--- src/rtl/dmem_arb_pkg.sv ---
// Shared types and defaults for the data-memory arbiter between the CPU
// memory stage and the debug/loader port.
package dmem_arb_pkg;

  typedef enum logic [1:0] {
    IDLE,
    ISSUED,
    HOLD
  } dbg_state_e;

  localparam int unsigned DMEM_ADDR_WIDTH = 14;
  localparam int unsigned DMEM_DATA_WIDTH = 32;
  localparam logic [3:0]  WBE_READ        = 4'b0000;

endpackage

--- src/rtl/dmem_arbiter.sv ---
// Single-port dmem arbiter: CPU has priority, debug is forced through after
// STARVE_LIMIT consecutive lost arbitrations.
module dmem_arbiter
  import dmem_arb_pkg::*;
#(
  parameter int unsigned ADDR_WIDTH   = DMEM_ADDR_WIDTH,
  parameter int unsigned DATA_WIDTH   = DMEM_DATA_WIDTH,
  parameter int unsigned STARVE_LIMIT = 4
) (
  input  logic                  clk,
  input  logic                  rst,
  input  logic                  cpu_req_valid,
  input  logic [ADDR_WIDTH-1:0] cpu_req_addr,
  input  logic [DATA_WIDTH-1:0] cpu_req_wdata,
  input  logic [3:0]            cpu_req_wbe,
  output logic                  cpu_stall,
  output logic [DATA_WIDTH-1:0] cpu_rdata,
  input  logic                  dbg_req_valid,
  output logic                  dbg_req_ready,
  input  logic [ADDR_WIDTH-1:0] dbg_req_addr,
  input  logic [DATA_WIDTH-1:0] dbg_req_wdata,
  input  logic [3:0]            dbg_req_wbe,
  output logic                  dbg_resp_valid,
  output logic [DATA_WIDTH-1:0] dbg_resp_data,
  input  logic                  dbg_resp_ready,
  output logic                  mem_en,
  output logic [3:0]            mem_we,
  output logic [ADDR_WIDTH-1:0] mem_addr,
  output logic [DATA_WIDTH-1:0] mem_wdata,
  input  logic [DATA_WIDTH-1:0] mem_rdata
);

  localparam int unsigned      CNT_W   = $clog2(STARVE_LIMIT + 1);
  localparam logic [CNT_W-1:0] CNT_MAX = CNT_W'(STARVE_LIMIT);

  dbg_state_e            state_q;
  logic [CNT_W-1:0]      starve_q;
  logic [DATA_WIDTH-1:0] resp_q;
  logic                  dbg_wr_q;
  logic                  cpu_rd_q;

  logic dbg_eligible;
  logic dbg_win;
  logic cpu_grant;

  // Grants are qualified by rst so nothing reaches memory in a reset cycle.
  assign dbg_eligible = rst && dbg_req_valid && (state_q == IDLE);
  assign dbg_win      = dbg_eligible && (!cpu_req_valid || (starve_q == CNT_MAX));
  assign cpu_grant    = rst && cpu_req_valid && !dbg_win;

  assign dbg_req_ready  = dbg_win;
  assign cpu_stall      = rst && cpu_req_valid && dbg_win;
  assign dbg_resp_valid = rst && (state_q == HOLD);
  assign dbg_resp_data  = rst ? resp_q : '0;
  assign cpu_rdata      = (rst && cpu_rd_q) ? mem_rdata : '0;

  always_comb begin
    mem_en    = 1'b0;
    mem_we    = '0;
    mem_addr  = '0;
    mem_wdata = '0;
    if (dbg_win) begin
      mem_en    = 1'b1;
      mem_we    = dbg_req_wbe;
      mem_addr  = dbg_req_addr;
      mem_wdata = dbg_req_wdata;
    end else if (cpu_grant) begin
      mem_en    = 1'b1;
      mem_we    = cpu_req_wbe;
      mem_addr  = cpu_req_addr;
      mem_wdata = cpu_req_wdata;
    end
  end

  always_ff @(posedge clk) begin
    if (!rst) begin
      state_q  <= IDLE;
      starve_q <= '0;
      resp_q   <= '0;
      dbg_wr_q <= 1'b0;
      cpu_rd_q <= 1'b0;
    end else begin
      cpu_rd_q <= cpu_grant && (cpu_req_wbe == WBE_READ);

      if (dbg_win || !dbg_req_valid) begin
        starve_q <= '0;
      end else if (dbg_eligible && (starve_q != CNT_MAX)) begin
        starve_q <= starve_q + 1'b1;
      end

      unique case (state_q)
        IDLE: begin
          if (dbg_win) begin
            state_q  <= ISSUED;
            dbg_wr_q <= (dbg_req_wbe != WBE_READ);
          end
        end
        ISSUED: begin
          state_q <= HOLD;
          resp_q  <= dbg_wr_q ? '0 : mem_rdata;
        end
        HOLD: begin
          if (dbg_resp_ready) state_q <= IDLE;
        end
        default: state_q <= IDLE;
      endcase
    end
  end

endmodule

--- config.mk ---
export PLATFORM = asap7
export DESIGN_NAME = dmem_arbiter
export DESIGN_NICKNAME = d
export VERILOG_FILES = /design/src/rtl/dmem_arb_pkg.sv /design/src/rtl/dmem_arbiter.sv
export SDC_FILE = /design/constraint.sdc
export NUM_CORES = 1
export LEC_CHECK = 0
export ABC_AREA = 1
export BUFFER_PORTS_ARGS = -buffer_cell BUFx2_ASAP7_75t_R
export CAP_MARGIN = 25
export CORE_ASPECT_RATIO = 1.75
export CORE_MARGIN = 1.5
export CORE_UTILIZATION = 30
export CORNER = BC
export DETAILED_ROUTE_END_ITERATION = 10
export GPL_TIMING_DRIVEN = 0
export PLACE_DENSITY = 0.58
export SYNTH_ARGS = -nofsm -noshare
export SYNTH_HDL_FRONTEND = slang
export SYNTH_SLANG_ARGS = --single-unit
--- constraint.sdc ---
# times in ps, capacitances in fF
create_clock -name clk -period 180 [get_ports clk]
set_input_delay 9 -clock clk [delete_from_list [all_inputs] [get_ports clk]]
set_output_delay 9 -clock clk [all_outputs]
set_load 3 [all_outputs]
==> results of run 1 <==
[registers in the layout, summed over array words and instances, names as in the netlist]
| name | cells |
|---|---|
| state_q | 2 |
| cpu_rd_q | 1 |
| dbg_wr_q | 1 |
| starve_q | 3 |
| resp_q | 32 |
[through the flow]
stage          TNS [ps]  utilization  hold WS (ps)  cells  power, mW
6_report          -1693        0.536          1.72    859       1.02
5_1_grt           -2147        0.536         0.336    859       1.06
4_1_cts           -1748        0.512         0.573    853       1.01
3_5_place_dp       -439        0.447          28.8    781      0.696
3_3_place_gp       -436        0.447          28.9    781      0.695
2_1_floorplan         0            -          16.4    406      0.560
[worst max-delay path: stages (launching register included)]
cell and delay [ps]:
DFFHQNx2_ASAP7_75t_R 51, NAND2x2_ASAP7_75t_R 17, NOR2x2_ASAP7_75t_R 23, BUFx6f_ASAP7_75t_R 26
NAND3x1_ASAP7_75t_R 16, OAI21x1_ASAP7_75t_R 10, BUFx3_ASAP7_75t_R 16
[routing by layer]
metal / up-vias / share of wire
M5: 2 / 0.057
M2: 2432 / 0.29
M4: 95 / 0.18
M7: - / 0
M3: 397 / 0.47
M6: 0 / 0
M1: 1964 / -
[cell type report]
cell class | count | area [um2] | area share
Inverter | 60 | 2.64 | 0.0313
Sequential cell | 39 | 11.4 | 0.135
Timing Repair Buffer | 322 | 25.4 | 0.301
Clock inverter | 1 | 0.0729 | 0.000864
Multi-Input combinational cell | 272 | 35.7 | 0.423
Tap cell | 122 | 3.56 | 0.0422
Buffer | 36 | 4.72 | 0.0560
Clock buffer | 7 | 0.860 | 0.0102
[timing repair]
item	CTS	global route
pin swaps	7	34
cloned	9	0
hold buffers	42	3
gates resized for setup	108	36
endpoints found under the setup margin	53	65
setup buffers	13	3
endpoints found under the hold margin	38	3
[cell families after synthesis]
logic type,after synthesis,synth area share
xor+xnor,1,0.00332
buf+inv,96,0.123
flops,39,0.235
simple gates,175,0.401
compound gates,95,0.237
[power groups by stage]
stage | Clock (mW) | Combinational [mW] | Sequential [mW]
floorplan | 0 | 0.201 | 0.358
global placement | 0 | 0.336 | 0.359
detailed placement | 0 | 0.337 | 0.359
CTS | 0.242 | 0.418 | 0.347
global route | 0.252 | 0.457 | 0.346
finish | 0.235 | 0.440 | 0.347
[placed cells by master (no fill, tap or decap), types with 3 or more instances in the layout]
cell type | netlist | final
AND2x2_ASAP7_75t_R | 36 | 36
AND3x1_ASAP7_75t_R | 33 | 33
AO21x1_ASAP7_75t_R | 3 | 3
AO22x1_ASAP7_75t_R | 32 | 32
AOI21x1_ASAP7_75t_R | 4 | 4
BUFx12f_ASAP7_75t_R | 0 | 8
BUFx2_ASAP7_75t_R | 16 | 263
BUFx3_ASAP7_75t_R | 13 | 65
BUFx4_ASAP7_75t_R | 0 | 5
BUFx6f_ASAP7_75t_R | 7 | 21
DFFHQNx1_ASAP7_75t_R | 39 | 37
INVx1_ASAP7_75t_R | 59 | 59
NAND2x1_ASAP7_75t_R | 6 | 4
NAND2x2_ASAP7_75t_R | 2 | 4
NAND3x1_ASAP7_75t_R | 52 | 18
NAND3x2_ASAP7_75t_R | 0 | 34
NOR2x1_ASAP7_75t_R | 43 | 43
OAI21x1_ASAP7_75t_R | 56 | 56
[worst max-delay path by stage]
stage,from,endpoint,slack [ps]
floorplan,starve_q[1],mem_addr[0],16
global placement,starve_q[1],mem_wdata[21],-12
detailed placement,starve_q[1],mem_wdata[21],-12
CTS,state_q[1],mem_addr[8],-36
global route,state_q[1],mem_addr[6],-46
finish,state_q[1],mem_addr[6],-38
==> impl_results.rst, run 1 <==
.. list-table::
   :header-rows: 1

   * - Metric
     - Value
   * - Layout net count
     - 873
   * - Wire length of the first global-routing pass
     - 2.74 mm
   * - Required time of the worst setup path
     - 171 ps
   * - Reg2reg setup slack
     - 16 ps
   * - M3 capacity usage during global routing
     - 0.180
   * - I/O Buffers
     - 253
   * - Total via count in the routed design
     - 4890
   * - Clock power frac
     - 0.230
   * - Count of inserted antenna diode cells
     - 0
   * - Maximum resistive drop on vdd
     - 4420 uV
   * - Number of nets still failing antenna checks after routing
     - 0
   * - Routed M3 length
     - 846 um
   * - List of most frequent post-synthesis cells
     - 59 x INVx1_ASAP7_75t_R, 56 x OAI21x1_ASAP7_75t_R, 52 x NAND3x1_ASAP7_75t_R, 43 x NOR2x1_ASAP7_75t_R, 39 x DFFHQNx1_ASAP7_75t_R
   * - Count of final hold-check violations
     - 0
   * - Cell taking the most area after synthesis
     - DFFHQNx1_ASAP7_75t_R
   * - Area of the mapped netlist
     - 48.3 um2
   * - Busiest grt layer
     - M3
   * - H-tree lvl count
     - 2
   * - Setup repair after global routing missed its margin
     - yes
   * - Number of inserted filler cells in the final layout
     - 829
   * - Max FO, Critical Path
     - 8
   * - Reg power frac
     - 0.339
   * - Max transition margin
     - 0.850
   * - Fmax achieved
     - 4590 MHz
   * - Actual transition at the worst max-transition pin
     - 48.0 ps
   * - Final estimated routing congestion in global placement
     - 0.593
   * - Proportion of layout cells with a drive suffix above 1
     - 0.607
   * - Post-route worst setup slack
     - -37.8 ps
   * - Synth-to-Final Area Change
     - 74.6%
   * - Cell types with the largest area share after synthesis
     - DFFHQNx1_ASAP7_75t_R 24%, NAND3x1_ASAP7_75t_R 17%, OAI21x1_ASAP7_75t_R 14%
   * - PwrDens
     - 12100 nW/um2
   * - Clock tree from TritonCTS
     - done
   * - Y dimension of the die
     - 19.8 um
   * - Detailed-placement wirelength estimate
     - 1.48 mm
   * - Buffer depth of the longest clock path
     - 2
   * - Maximum capacitance violations
     - 0
   * - Final Routed Wirelength
     - 1.79 mm
   * - Setup violation total in the final timing report
     - 53
   * - Yosys top cell area share
     - 0.235
   * - Clock-pin slew of the registers on the worst-case setup and hold paths
     - 18 ps
   * - Asr flop ratio synth
     - 0
   * - Period utilization
     - 1.21
   * - Via count of the first global-routing pass
     - 5142
   * - Pin count of the biggest net entering global routing
     - 13
   * - Synthesized Nets
     - 543
   * - Ports placed on the boundary
     - 255
   * - Die Footprint
     - 249 um2
   * - WHS Endpoint
     - resp_q[4]
   * - Combinational power share
     - 0.431
   * - Reg2reg end
     - starve_q[1]
   * - Post-synth cell types
     - 20
   * - Placement-stage worst setup slack
     - -11.7 ps
   * - Violations in the final reports
     - setup timing
   * - Worst Path Class, Setup
     - reg -> out
   * - Register area share after synthesis
     - 0.235
   * - Via-to-Cell Ratio
     - 5.69
   * - DR pass1 iterations
     - 2
   * - # DRC
     - 0
   * - Main synth FF type
     - DFFHQNx1_ASAP7_75t_R
   * - Seq cells post-synth
     - 39
   * - Crit end category
     - output pin
   * - Synthesized area per cell
     - 0.119 um2
   * - Cell area reported after detailed placement
     - 70.3 um2
   * - Synth Warn #
     - 1
   * - Number of DRC violations after detailed-routing iteration 0
     - 54
   * - Total overflow reported by the global router
     - 0
   * - Clock buffers created by TritonCTS
     - 5
   * - Number of standard cells after synthesis
     - 406
   * - Net switching fraction of the power
     - 0.339
   * - Crit start category
     - register
   * - Global routing M2 resource utilization
     - 0.137
   * - Worst hold path startpoint
     - mem_rdata[4]
   * - Global-route track usage on M4
     - 0.0733
   * - Routed wl M4
     - 315 um
   * - Post-layout minimum cycle time
     - 218 ps
   * - Sum of routed wire segments on M2
     - 524 um
   * - Std-Cell Rows
     - 61
   * - CORE AREA
     - 157 um2
   * - Most used standard cell by instance count after synthesis
     - INVx1_ASAP7_75t_R
   * - Leak Pwr
     - 55.7 nW
   * - Sinks on the clock net
     - 39
   * - Reg-to-reg startpoint
     - state_q[1]
   * - Average routed wire per standard cell
     - 2.08 um
   * - Hold Crit Depth
     - 4
   * - Count of pins over their slew limit
     - 0
   * - Cell depth of the worst flop-to-flop path
     - 8
   * - Run status
     - complete, but fails checks
   * - Worst Skew
     - 2.28 ps
   * - Sw Pwr
     - 0.347 mW
   * - Worst-Skew Late Latency
     - 42 ps
   * - Buffer cell driving the clock tree root
     - BUFx4_ASAP7_75t_R
   * - Floorplan die width
     - 12.6 um
   * - CP arrival
     - 209 ps
   * - GRT Total Usage
     - 0.0859
   * - Internal Dissipation
     - 0.675 mW
   * - Worst min path class
     - in -> reg
   * - Design area
     - 84.4 um2
   * - Starting Density
     - 0.307
(Power assumes the default switching activity.)
==> run 2, diff against run 1 <==
--- a/config.mk
+++ b/config.mk
@@ -5,7 +5,6 @@
 export SDC_FILE = /design/constraint.sdc
 export NUM_CORES = 1
 export LEC_CHECK = 0
-export ABC_AREA = 1
 export BUFFER_PORTS_ARGS = -buffer_cell BUFx2_ASAP7_75t_R
 export CAP_MARGIN = 25
 export CORE_ASPECT_RATIO = 1.75
@@ -14,7 +13,7 @@
 export CORNER = BC
 export DETAILED_ROUTE_END_ITERATION = 10
 export GPL_TIMING_DRIVEN = 0
-export PLACE_DENSITY = 0.58
+export PLACE_DENSITY = 0.59
 export SYNTH_ARGS = -nofsm -noshare
 export SYNTH_HDL_FRONTEND = slang
 export SYNTH_SLANG_ARGS = --single-unit
==> run 2 against run 1 <==
  * The flow still finishes with violations (setup timing)
  * Wire length is 7.3% higher
  * Flip-flop and latch count stayed put
  * Global-route usage is 0.95 points higher
  * Die area is 7.7% lower
  * Synthesized cell count is 0.25% higher
  * Sequential power hardly changed
  * Clock power is 58% higher
  * Final cell count is 1.9% higher
  * Via count is 12% higher
  * Critical path type unchanged
  * Largest cell class is now buffers
==> impl_results.rst, run 2 <==
.. list-table::
   :header-rows: 1

   * - Metric
     - Value
   * - Most used standard cell by instance count after synthesis
     - AND3x1_ASAP7_75t_R
   * - Number of flip-flops under the largest register name
     - 32 (unchanged)
   * - Register area share after synthesis
     - 0.260 (+0.0247)
   * - Synthesized Nets
     - 544 (+0.18%)
   * - Post-layout minimum cycle time
     - 208 ps (-9.77 ps)
   * - Starting Density
     - 0.308 (+0.000829)
   * - DR pass1 iterations
     - 4 (+2)
   * - Y dimension of the die
     - 19.0 um (-4.1%)
   * - Main synth FF type
     - DFFHQNx1_ASAP7_75t_R
   * - Final Routed Wirelength
     - 1.92 mm (+7.3%)
   * - Post-layout util
     - 0.556 (+0.0196)
   * - Adder and majority gate portion of the synthesized area
     - 0 (unchanged)
   * - Detailed-placement wirelength estimate
     - 1.53 mm (+3.6%)
   * - Worst-Skew Late Latency
     - 42 ps (about the same)
   * - Via count of the first global-routing pass
     - 5349 (+4.0%)
   * - Buffer and inverter count on the worst path
     - 3 (+1)
   * - Reg2reg setup slack
     - 9 ps (-7 ps)
   * - Min Hold Slack
     - 1.35 ps (-0.372 ps)
   * - Total overflow reported by the global router
     - 0 (unchanged)
   * - Cell class contributing the biggest share of worst-path delay
     - simple AND/OR/NAND/NOR gates
   * - Seq cells post-synth
     - 39 (unchanged)
   * - Synth Warn #
     - 1 (unchanged)
   * - Register Area
     - 11.4 um2 (-0.13%)
   * - Leak Pwr
     - 57.5 nW (+3.1%)
   * - H-tree lvl count
     - 2 (unchanged)
   * - Number of DRC violations after detailed-routing iteration 0
     - 98 (+81%)
   * - Crit start category
     - register
   * - Period utilization
     - 1.16 (-0.0543)
   * - Area fraction in compound gates after synthesis
     - 0.226 (-0.0108)
   * - Max transition margin
     - 0.890 (+0.0396)
   * - Footprint of the multi-input gates
     - 26.6 um2 (-25%)
   * - Asr flop ratio synth
     - 0 (unchanged)
   * - Number of standard cells after synthesis
     - 407 (+0.25%)
   * - Post-route worst setup slack
     - -28.1 ps (+9.77 ps)
   * - Pin count of the biggest net entering global routing
     - 14 (+1)
   * - Synth-to-Final Area Change
     - 80.6%
   * - Highest-count cells in the layout ignoring fill and taps
     - 310 x BUFx2_ASAP7_75t_R, 135 x AND3x1_ASAP7_75t_R, 58 x BUFx6f_ASAP7_75t_R, 49 x AO21x2_ASAP7_75t_R, 42 x INVx1_ASAP7_75t_R
   * - List of most frequent post-synthesis cells
     - 135 x AND3x1_ASAP7_75t_R, 49 x AO21x2_ASAP7_75t_R, 43 x INVx1_ASAP7_75t_R, 39 x DFFHQNx1_ASAP7_75t_R, 36 x BUFx2_ASAP7_75t_R
   * - Most frequent standard cell in the layout excluding fill and tap cells
     - BUFx2_ASAP7_75t_R
   * - Simple-Gate Fraction of Synth Area
     - 0.375 (-0.0256)
   * - Average routed wire per standard cell
     - 2.19 um (+5.3%)
   * - Total via count in the routed design
     - 5466 (+12%)
   * - Std-Cell Rows
     - 58 (-4.9%)
   * - Ordered cell list for the critical path
     - AND4x2 -> BUFx6f -> BUFx12f -> AND3x1 -> AO21x2 -> BUFx6f
   * - Proportion of layout cells with a drive suffix above 1
     - 0.651 (+0.0443)
   * - Post-synth cell types
     - 23 (+15%)
   * - Max stage delay on crit path
     - 42 ps (-9 ps)
   * - Fraction of synthesized cell area in xor and xnor cells
     - 0 (-0.00332)
   * - Yosys top cell area share
     - 0.270 (+0.0347)
   * - CORE AREA
     - 142 um2 (-9.8%)
   * - Maximum capacitance violations
     - 0 (unchanged)
   * - Clock-pin slew of the registers on the worst-case setup and hold paths
     - 19 ps (about the same)
   * - CP max stage cell
     - DFFHQNx1_ASAP7_75t_R
   * - Setup violation total in the final timing report
     - 53 (unchanged)
   * - Cell types with the largest area share after synthesis
     - AND3x1_ASAP7_75t_R 27%, DFFHQNx1_ASAP7_75t_R 26%, AO21x2_ASAP7_75t_R 11%
   * - Die Footprint
     - 230 um2 (-7.7%)
   * - Clock tree from TritonCTS
     - done
   * - Max FO, Critical Path
     - 10 (+2)
   * - Floorplan die width
     - 12.1 um (-3.7%)
   * - Synthesized area per cell
     - 0.107 um2 (-9.7%)
   * - Worst min path class
     - in -> reg
   * - Via-to-Cell Ratio
     - 6.25 (+9.7%)
   * - Number of inserted filler cells in the final layout
     - 839 (+1.2%)
   * - Post-layout total power
     - 1.13 mW (+10%)
   * - Count of final hold-check violations
     - 0 (unchanged)
   * - Setup repair after global routing missed its margin
     - yes
   * - Most common cell on crit path
     - BUFx6f_ASAP7_75t_R
   * - Reg-to-reg startpoint
     - state_q[0]
   * - CP arrival
     - 199 ps (-10 ps)
   * - PwrDens
     - 14300 nW/um2 (+18%)
   * - Violations in the final reports
     - setup timing
   * - Area of the mapped netlist
     - 43.7 um2 (-9.5%)
   * - Required time of the worst setup path
     - 171 ps (about the same)
   * - Wire length of the first global-routing pass
     - 2.87 mm (+4.6%)
   * - GRT Total Usage
     - 0.0954 (+0.00952)
   * - Run status
     - complete, but fails checks
   * - Fmax achieved
     - 4810 MHz (+4.7%)
   * - Sinks on the clock net
     - 39 (unchanged)
   * - Worst Path Class, Setup
     - reg -> out
   * - # DRC
     - 0 (unchanged)
   * - Maximum resistive drop on vdd
     - 4710 uV (+6.6%)
   * - I/O Buffers
     - 254 (+0.40%)
   * - Dominant combinational cell family by area after synthesis
     - simple AND/OR/NAND/NOR gates
   * - WHS Endpoint
     - resp_q[27]
   * - Registers with the most flip-flops
     - resp_q x32, starve_q x3, state_q x2
   * - Buffer depth of the longest clock path
     - 2 (unchanged)
   * - Ports placed on the boundary
     - 255 (unchanged)
   * - Buffer cell driving the clock tree root
     - BUFx4_ASAP7_75t_R
   * - Count of pins over their slew limit
     - 0 (unchanged)
   * - Actual transition at the worst max-transition pin
     - 35.3 ps (-12.7 ps)
   * - Register containing the most flip-flops in the final layout
     - resp_q
   * - Cell depth of the worst flop-to-flop path
     - 6 (-2)
   * - Reg2reg end
     - resp_q[8]
   * - Cell taking the most area after synthesis
     - AND3x1_ASAP7_75t_R
   * - Worst Skew
     - 1.94 ps (-0.334 ps)
   * - Hold Crit Depth
     - 4 (unchanged)
   * - Worst hold path startpoint
     - mem_rdata[27]
   * - Clock buffers created by TritonCTS
     - 5 (unchanged)
   * - Final estimated routing congestion in global placement
     - 0.560 (-5.6%)
   * - Layout net count
     - 895 (+2.5%)
   * - Crit end category
     - output pin
   * - Count of inserted antenna diode cells
     - 0 (unchanged)
   * - Number of nets still failing antenna checks after routing
     - 0 (unchanged)
[run 2: changes by cell type in the layout (fill, tap and decap cells not counted), moves of 41 or more]
cell and change:
BUFx2_ASAP7_75t_R +47, BUFx3_ASAP7_75t_R -48, AO21x2_ASAP7_75t_R +49, AND3x1_ASAP7_75t_R +102, OAI21x1_ASAP7_75t_R -56, NOR2x1_ASAP7_75t_R -41
[run 2: kinds of logic (layout without fill, tap and decap cells)]
family / count (synthesis) / count (layout)
buffers and inverters: 93 / 443
AO/OA/AOI/OAI: 91 / 92
AND/OR/NAND/NOR: 184 / 185
flip-flops: 39 / 39
[run 2: worst max-delay path by stage]
stage | start | to | slack [ps] | cells past startpoint
2_1_floorplan | state_q[1] | starve_q[1] | 22 | 4
3_3_place_gp | state_q[1] | mem_we[1] | 2 | 6
3_5_place_dp | state_q[1] | mem_we[1] | 0.7 | 6
4_1_cts | state_q[0] | mem_wdata[9] | -30 | 6
5_1_grt | starve_q[2] | mem_addr[9] | -35 | 6
6_report | state_q[0] | mem_wdata[22] | -28 | 6
[run 2: area by class of cell]
type,instances,share of cell area
well taps,116,0.0429
clock buffers,8,0.0205
flip-flops and latches,39,0.144
repair buffers,342,0.365
multi-input cells,277,0.337
inverters,44,0.0248
plain buffers,49,0.0656
[run 2: routing by layer]
metal,global-route usage,wire length (um),vias to the layer above
M4,0.0424,237,110
M3,0.200,925,420
M2,0.179,625,2786
M1,-,-,2150
M5,0.0425,129,0
M6,0,0,0
M7,0,0,-
[run 2: metrics by stage]
| step | std cells | TNS (ps) | area (um2) | worst slack, ps |
|---|---|---|---|---|
| finish | 875 | -1365 | 78.9 | -28.1 |
| global placement | 777 | 0 | 65.6 | 1.55 |
| global route | 875 | -1749 | 78.9 | -35.4 |
| CTS | 869 | -1437 | 78.1 | -29.6 |
| detailed placement | 777 | 0 | 65.6 | 0.735 |
| floorplan | 407 | 0 | 43.7 | 21.9 |
[run 2: report_power, final]
part           leakage, nW  internal, mW  switching [mW]
clock                 1.52         0.251           0.120
combinational         49.5         0.237           0.175
sequential            6.46         0.340         0.00323
[run 2: what timing repair did]
item	4_1_cts	5_1_grt
setup endpoints to repair	53	73
setup buffers	8	2
hold buffers	73	2
resized for setup	121	7
endpoints found under the hold margin	37	2
pin swaps	6	3
gates cloned	3	2
[run 2: worst register-to-register path: cells and delay by family, from the launching register on]
kind	cells	stage delay, ps
buf+inv	4	66
flops	1	41
simple gates	1	33
compound gates	1	25
==> run 3, diff against run 2 <==
--- a/config.mk
+++ b/config.mk
@@ -7,13 +7,15 @@
 export LEC_CHECK = 0
 export BUFFER_PORTS_ARGS = -buffer_cell BUFx2_ASAP7_75t_R
 export CAP_MARGIN = 25
+export CELL_PAD_IN_SITES_DETAIL_PLACEMENT = 1
+export CELL_PAD_IN_SITES_GLOBAL_PLACEMENT = 1
 export CORE_ASPECT_RATIO = 1.75
 export CORE_MARGIN = 1.5
-export CORE_UTILIZATION = 30
+export CORE_UTILIZATION = 29
 export CORNER = BC
 export DETAILED_ROUTE_END_ITERATION = 10
-export GPL_TIMING_DRIVEN = 0
-export PLACE_DENSITY = 0.59
+export PLACE_DENSITY = 0.79
+export SLEW_MARGIN = 20
 export SYNTH_ARGS = -nofsm -noshare
 export SYNTH_HDL_FRONTEND = slang
 export SYNTH_SLANG_ARGS = --single-unit
==> run 3 against run 2 <==
  * The run still ends with setup timing unresolved
  * Wire length is 1.7% higher
  * Via count down 2.3%
  * Setup slack improved by 0.36 ps
  * Total power down 13%
  * Critical path type unchanged
  * Highest routed layer unchanged
==> impl_results.rst, run 3 (synthesized netlist as in run 2, its figures left out) <==
.. list-table::
   :header-rows: 1

   * - Metric
     - Value
   * - H-tree lvl count
     - 2 (unchanged)
   * - Proportion of layout cells with a drive suffix above 1
     - 0.630 (-0.0210)
   * - Required time of the worst setup path
     - 171 ps (about the same)
   * - Setup violation total in the final timing report
     - 53 (unchanged)
   * - Buffer depth of the longest clock path
     - 2 (unchanged)
   * - Final Routed Wirelength
     - 1.95 mm (+1.7%)
   * - Registers with the most flip-flops
     - resp_q x32, starve_q x3, state_q x2
   * - Count of inserted antenna diode cells
     - 0 (unchanged)
   * - Wire length of the first global-routing pass
     - 2.88 mm (+0.28%)
   * - Crit end category
     - output pin
   * - CORE AREA
     - 147 um2 (+3.5%)
   * - Starting Density
     - 0.297 (-0.0105)
   * - Maximum capacitance violations
     - 0 (unchanged)
   * - DR pass1 iterations
     - 4 (unchanged)
   * - Count of final hold-check violations
     - 0 (unchanged)
   * - Maximum resistive drop on vdd
     - 7610 uV (+62%)
   * - Via count of the first global-routing pass
     - 5293 (-1.0%)
   * - Number of cells in the design after placement
     - 749 (-3.6%)
   * - Clock buffers created by TritonCTS
     - 5 (unchanged)
   * - Buffer cell driving the clock tree root
     - BUFx4_ASAP7_75t_R
   * - Buffer and inverter count on the worst path
     - 2 (-1)
   * - Run status
     - complete, but fails checks
   * - Period utilization
     - 1.15 (-0.00199)
   * - Final estimated routing congestion in global placement
     - 0.553 (-1.3%)
   * - CP max stage cell
     - DFFHQNx1_ASAP7_75t_R
   * - Number of DRC violations after detailed-routing iteration 0
     - 127 (+30%)
   * - Worst-Skew Late Latency
     - 41 ps (about the same)
   * - Crit start category
     - register
   * - Total via count in the routed design
     - 5338 (-2.3%)
   * - CP arrival
     - 199 ps (about the same)
   * - GRT Total Usage
     - 0.0946 (-0.000809)
   * - Die Footprint
     - 236 um2 (+2.7%)
   * - Highest-count cells in the layout ignoring fill and taps
     - 284 x BUFx2_ASAP7_75t_R, 135 x AND3x1_ASAP7_75t_R, 49 x AO21x2_ASAP7_75t_R, 48 x BUFx6f_ASAP7_75t_R, 42 x INVx1_ASAP7_75t_R
   * - Ports placed on the boundary
     - 255 (unchanged)
   * - Worst min path class
     - in -> reg
   * - Count of placed standard cells in the final layout, fillers left out
     - 834 (-4.7%)
   * - Most frequent standard cell in the layout excluding fill and tap cells
     - BUFx2_ASAP7_75t_R
   * - Clock tree from TritonCTS
     - done
   * - Synth-to-Final Area Change
     - 68.4%
   * - I/O Buffers
     - 254 (unchanged)
   * - Min Hold Slack
     - 1.54 ps (+0.188 ps)
   * - Actual transition at the worst max-transition pin
     - 83.9 ps (+48.5 ps)
   * - Worst Path Class, Setup
     - reg -> out
   * - Number of nets still failing antenna checks after routing
     - 0 (unchanged)
   * - Pin count of the biggest net entering global routing
     - 68 (+54)
   * - Average routed wire per standard cell
     - 2.34 um (+6.7%)
   * - Post-route worst setup slack
     - -27.7 ps (+0.359 ps)
   * - Count of pins over their slew limit
     - 0 (unchanged)
   * - Max FO, Critical Path
     - 14 (+4)
   * - Number of inserted filler cells in the final layout
     - 1155 (+38%)
   * - Ordered cell list for the critical path
     - AND4x2 -> NAND2x2 -> BUFx6f -> AO21x2 -> BUFx3
   * - Leak Pwr
     - 52.2 nW (-9.1%)
   * - Total overflow reported by the global router
     - 0 (unchanged)
   * - Total negative slack
     - -1282 ps (+83.0 ps)
   * - Via-to-Cell Ratio
     - 6.40 (+2.5%)
   * - # DRC
     - 0 (unchanged)
   * - Std-Cell Rows
     - 59 (+1.7%)
   * - Number of flip-flops under the largest register name
     - 32 (unchanged)
   * - Detailed-placement wirelength estimate
     - 1.43 mm (-6.5%)
   * - Post-layout total power
     - 0.978 mW (-13%)
   * - Max transition margin
     - 0.738 (-0.152)
   * - Fmax achieved
     - 4810 MHz (+0.17%)
   * - PwrDens
     - 13300 nW/um2 (-7.0%)
   * - Sinks on the clock net
     - 39 (unchanged)
   * - Setup repair after global routing missed its margin
     - yes
   * - Layout net count
     - 853 (-4.7%)
   * - Register containing the most flip-flops in the final layout
     - resp_q
   * - Violations in the final reports
     - setup timing
   * - Worst Skew
     - 1.68 ps (-0.263 ps)
   * - Cell class contributing the biggest share of worst-path delay
     - simple AND/OR/NAND/NOR gates
   * - Clock-pin slew of the registers on the worst-case setup and hold paths
     - 19 ps (about the same)
   * - Post-layout minimum cycle time
     - 208 ps (-0.359 ps)
   * - Floorplan die width
     - 12.3 um (+1.3%)
   * - Max stage delay on crit path
     - 40 ps (about the same)
   * - Y dimension of the die
     - 19.2 um (+1.4%)
run 3: metrics by stage:
stage	setup slack [ps]	cell area [um2]	util
final	-27.7	73.6	0.500
after global routing	-35.2	73.6	0.500
after CTS	-28.8	73.2	0.497
after detailed placement	7.21	63.6	0.432
after global placement	12.3	63.6	0.432
after floorplan	21.9	43.7	-
run 3: worst paths after layout:
check / from / end / slack [ps] / cells after the start
min: mem_rdata[16] / resp_q[16] / 2 / 4
max: state_q[0] / mem_addr[5] / -28 / 5
max reg2reg: state_q[0] / resp_q[20] / 11 / 4
min reg2reg: resp_q[16] / resp_q[16] / 46 / 2
run 3: report_power, final:
group	total [mW]	switching, mW	internal [mW]
clock	0.260	0.116	0.144
combinational	0.374	0.166	0.209
sequential	0.344	0.00332	0.340
total	0.978	0.285	0.693
run 3: final cells by class:
class                   count  area, um2  area share
flip-flops and latches     39       11.4       0.154
well taps                 118       3.44      0.0467
repair buffers            351       29.5       0.401
clock inverters             1     0.0729    0.000990
multi-input cells         275       26.3       0.357
inverters                  44       1.95      0.0265
clock buffers               6      0.948      0.0129
run 3: metal layers:
metal	vias up	wire, um	part of all wire	track usage
M7	-	0	0	0
M6	0	0	0	0
M5	0	111	0.057	0.0331
M4	103	277	0.14	0.0563
M3	413	907	0.47	0.191
M2	2761	653	0.34	0.182
M1	2061	-	-	-
run 3: tightest hold or removal path, stage by stage:
cell and delay, ps:
BUFx2_ASAP7_75t_R 10, BUFx2_ASAP7_75t_R 13, BUFx2_ASAP7_75t_R 12, AO32x1_ASAP7_75t_R 13
run 3: what timing repair did:
action,4_1_cts,5_1_grt
resized for setup,89,9
hold buffers,70,0
endpoints found under the hold margin,37,0
gates cloned,4,0
setup buffers,2,2
pin swaps,2,0
setup endpoints to repair,52,79
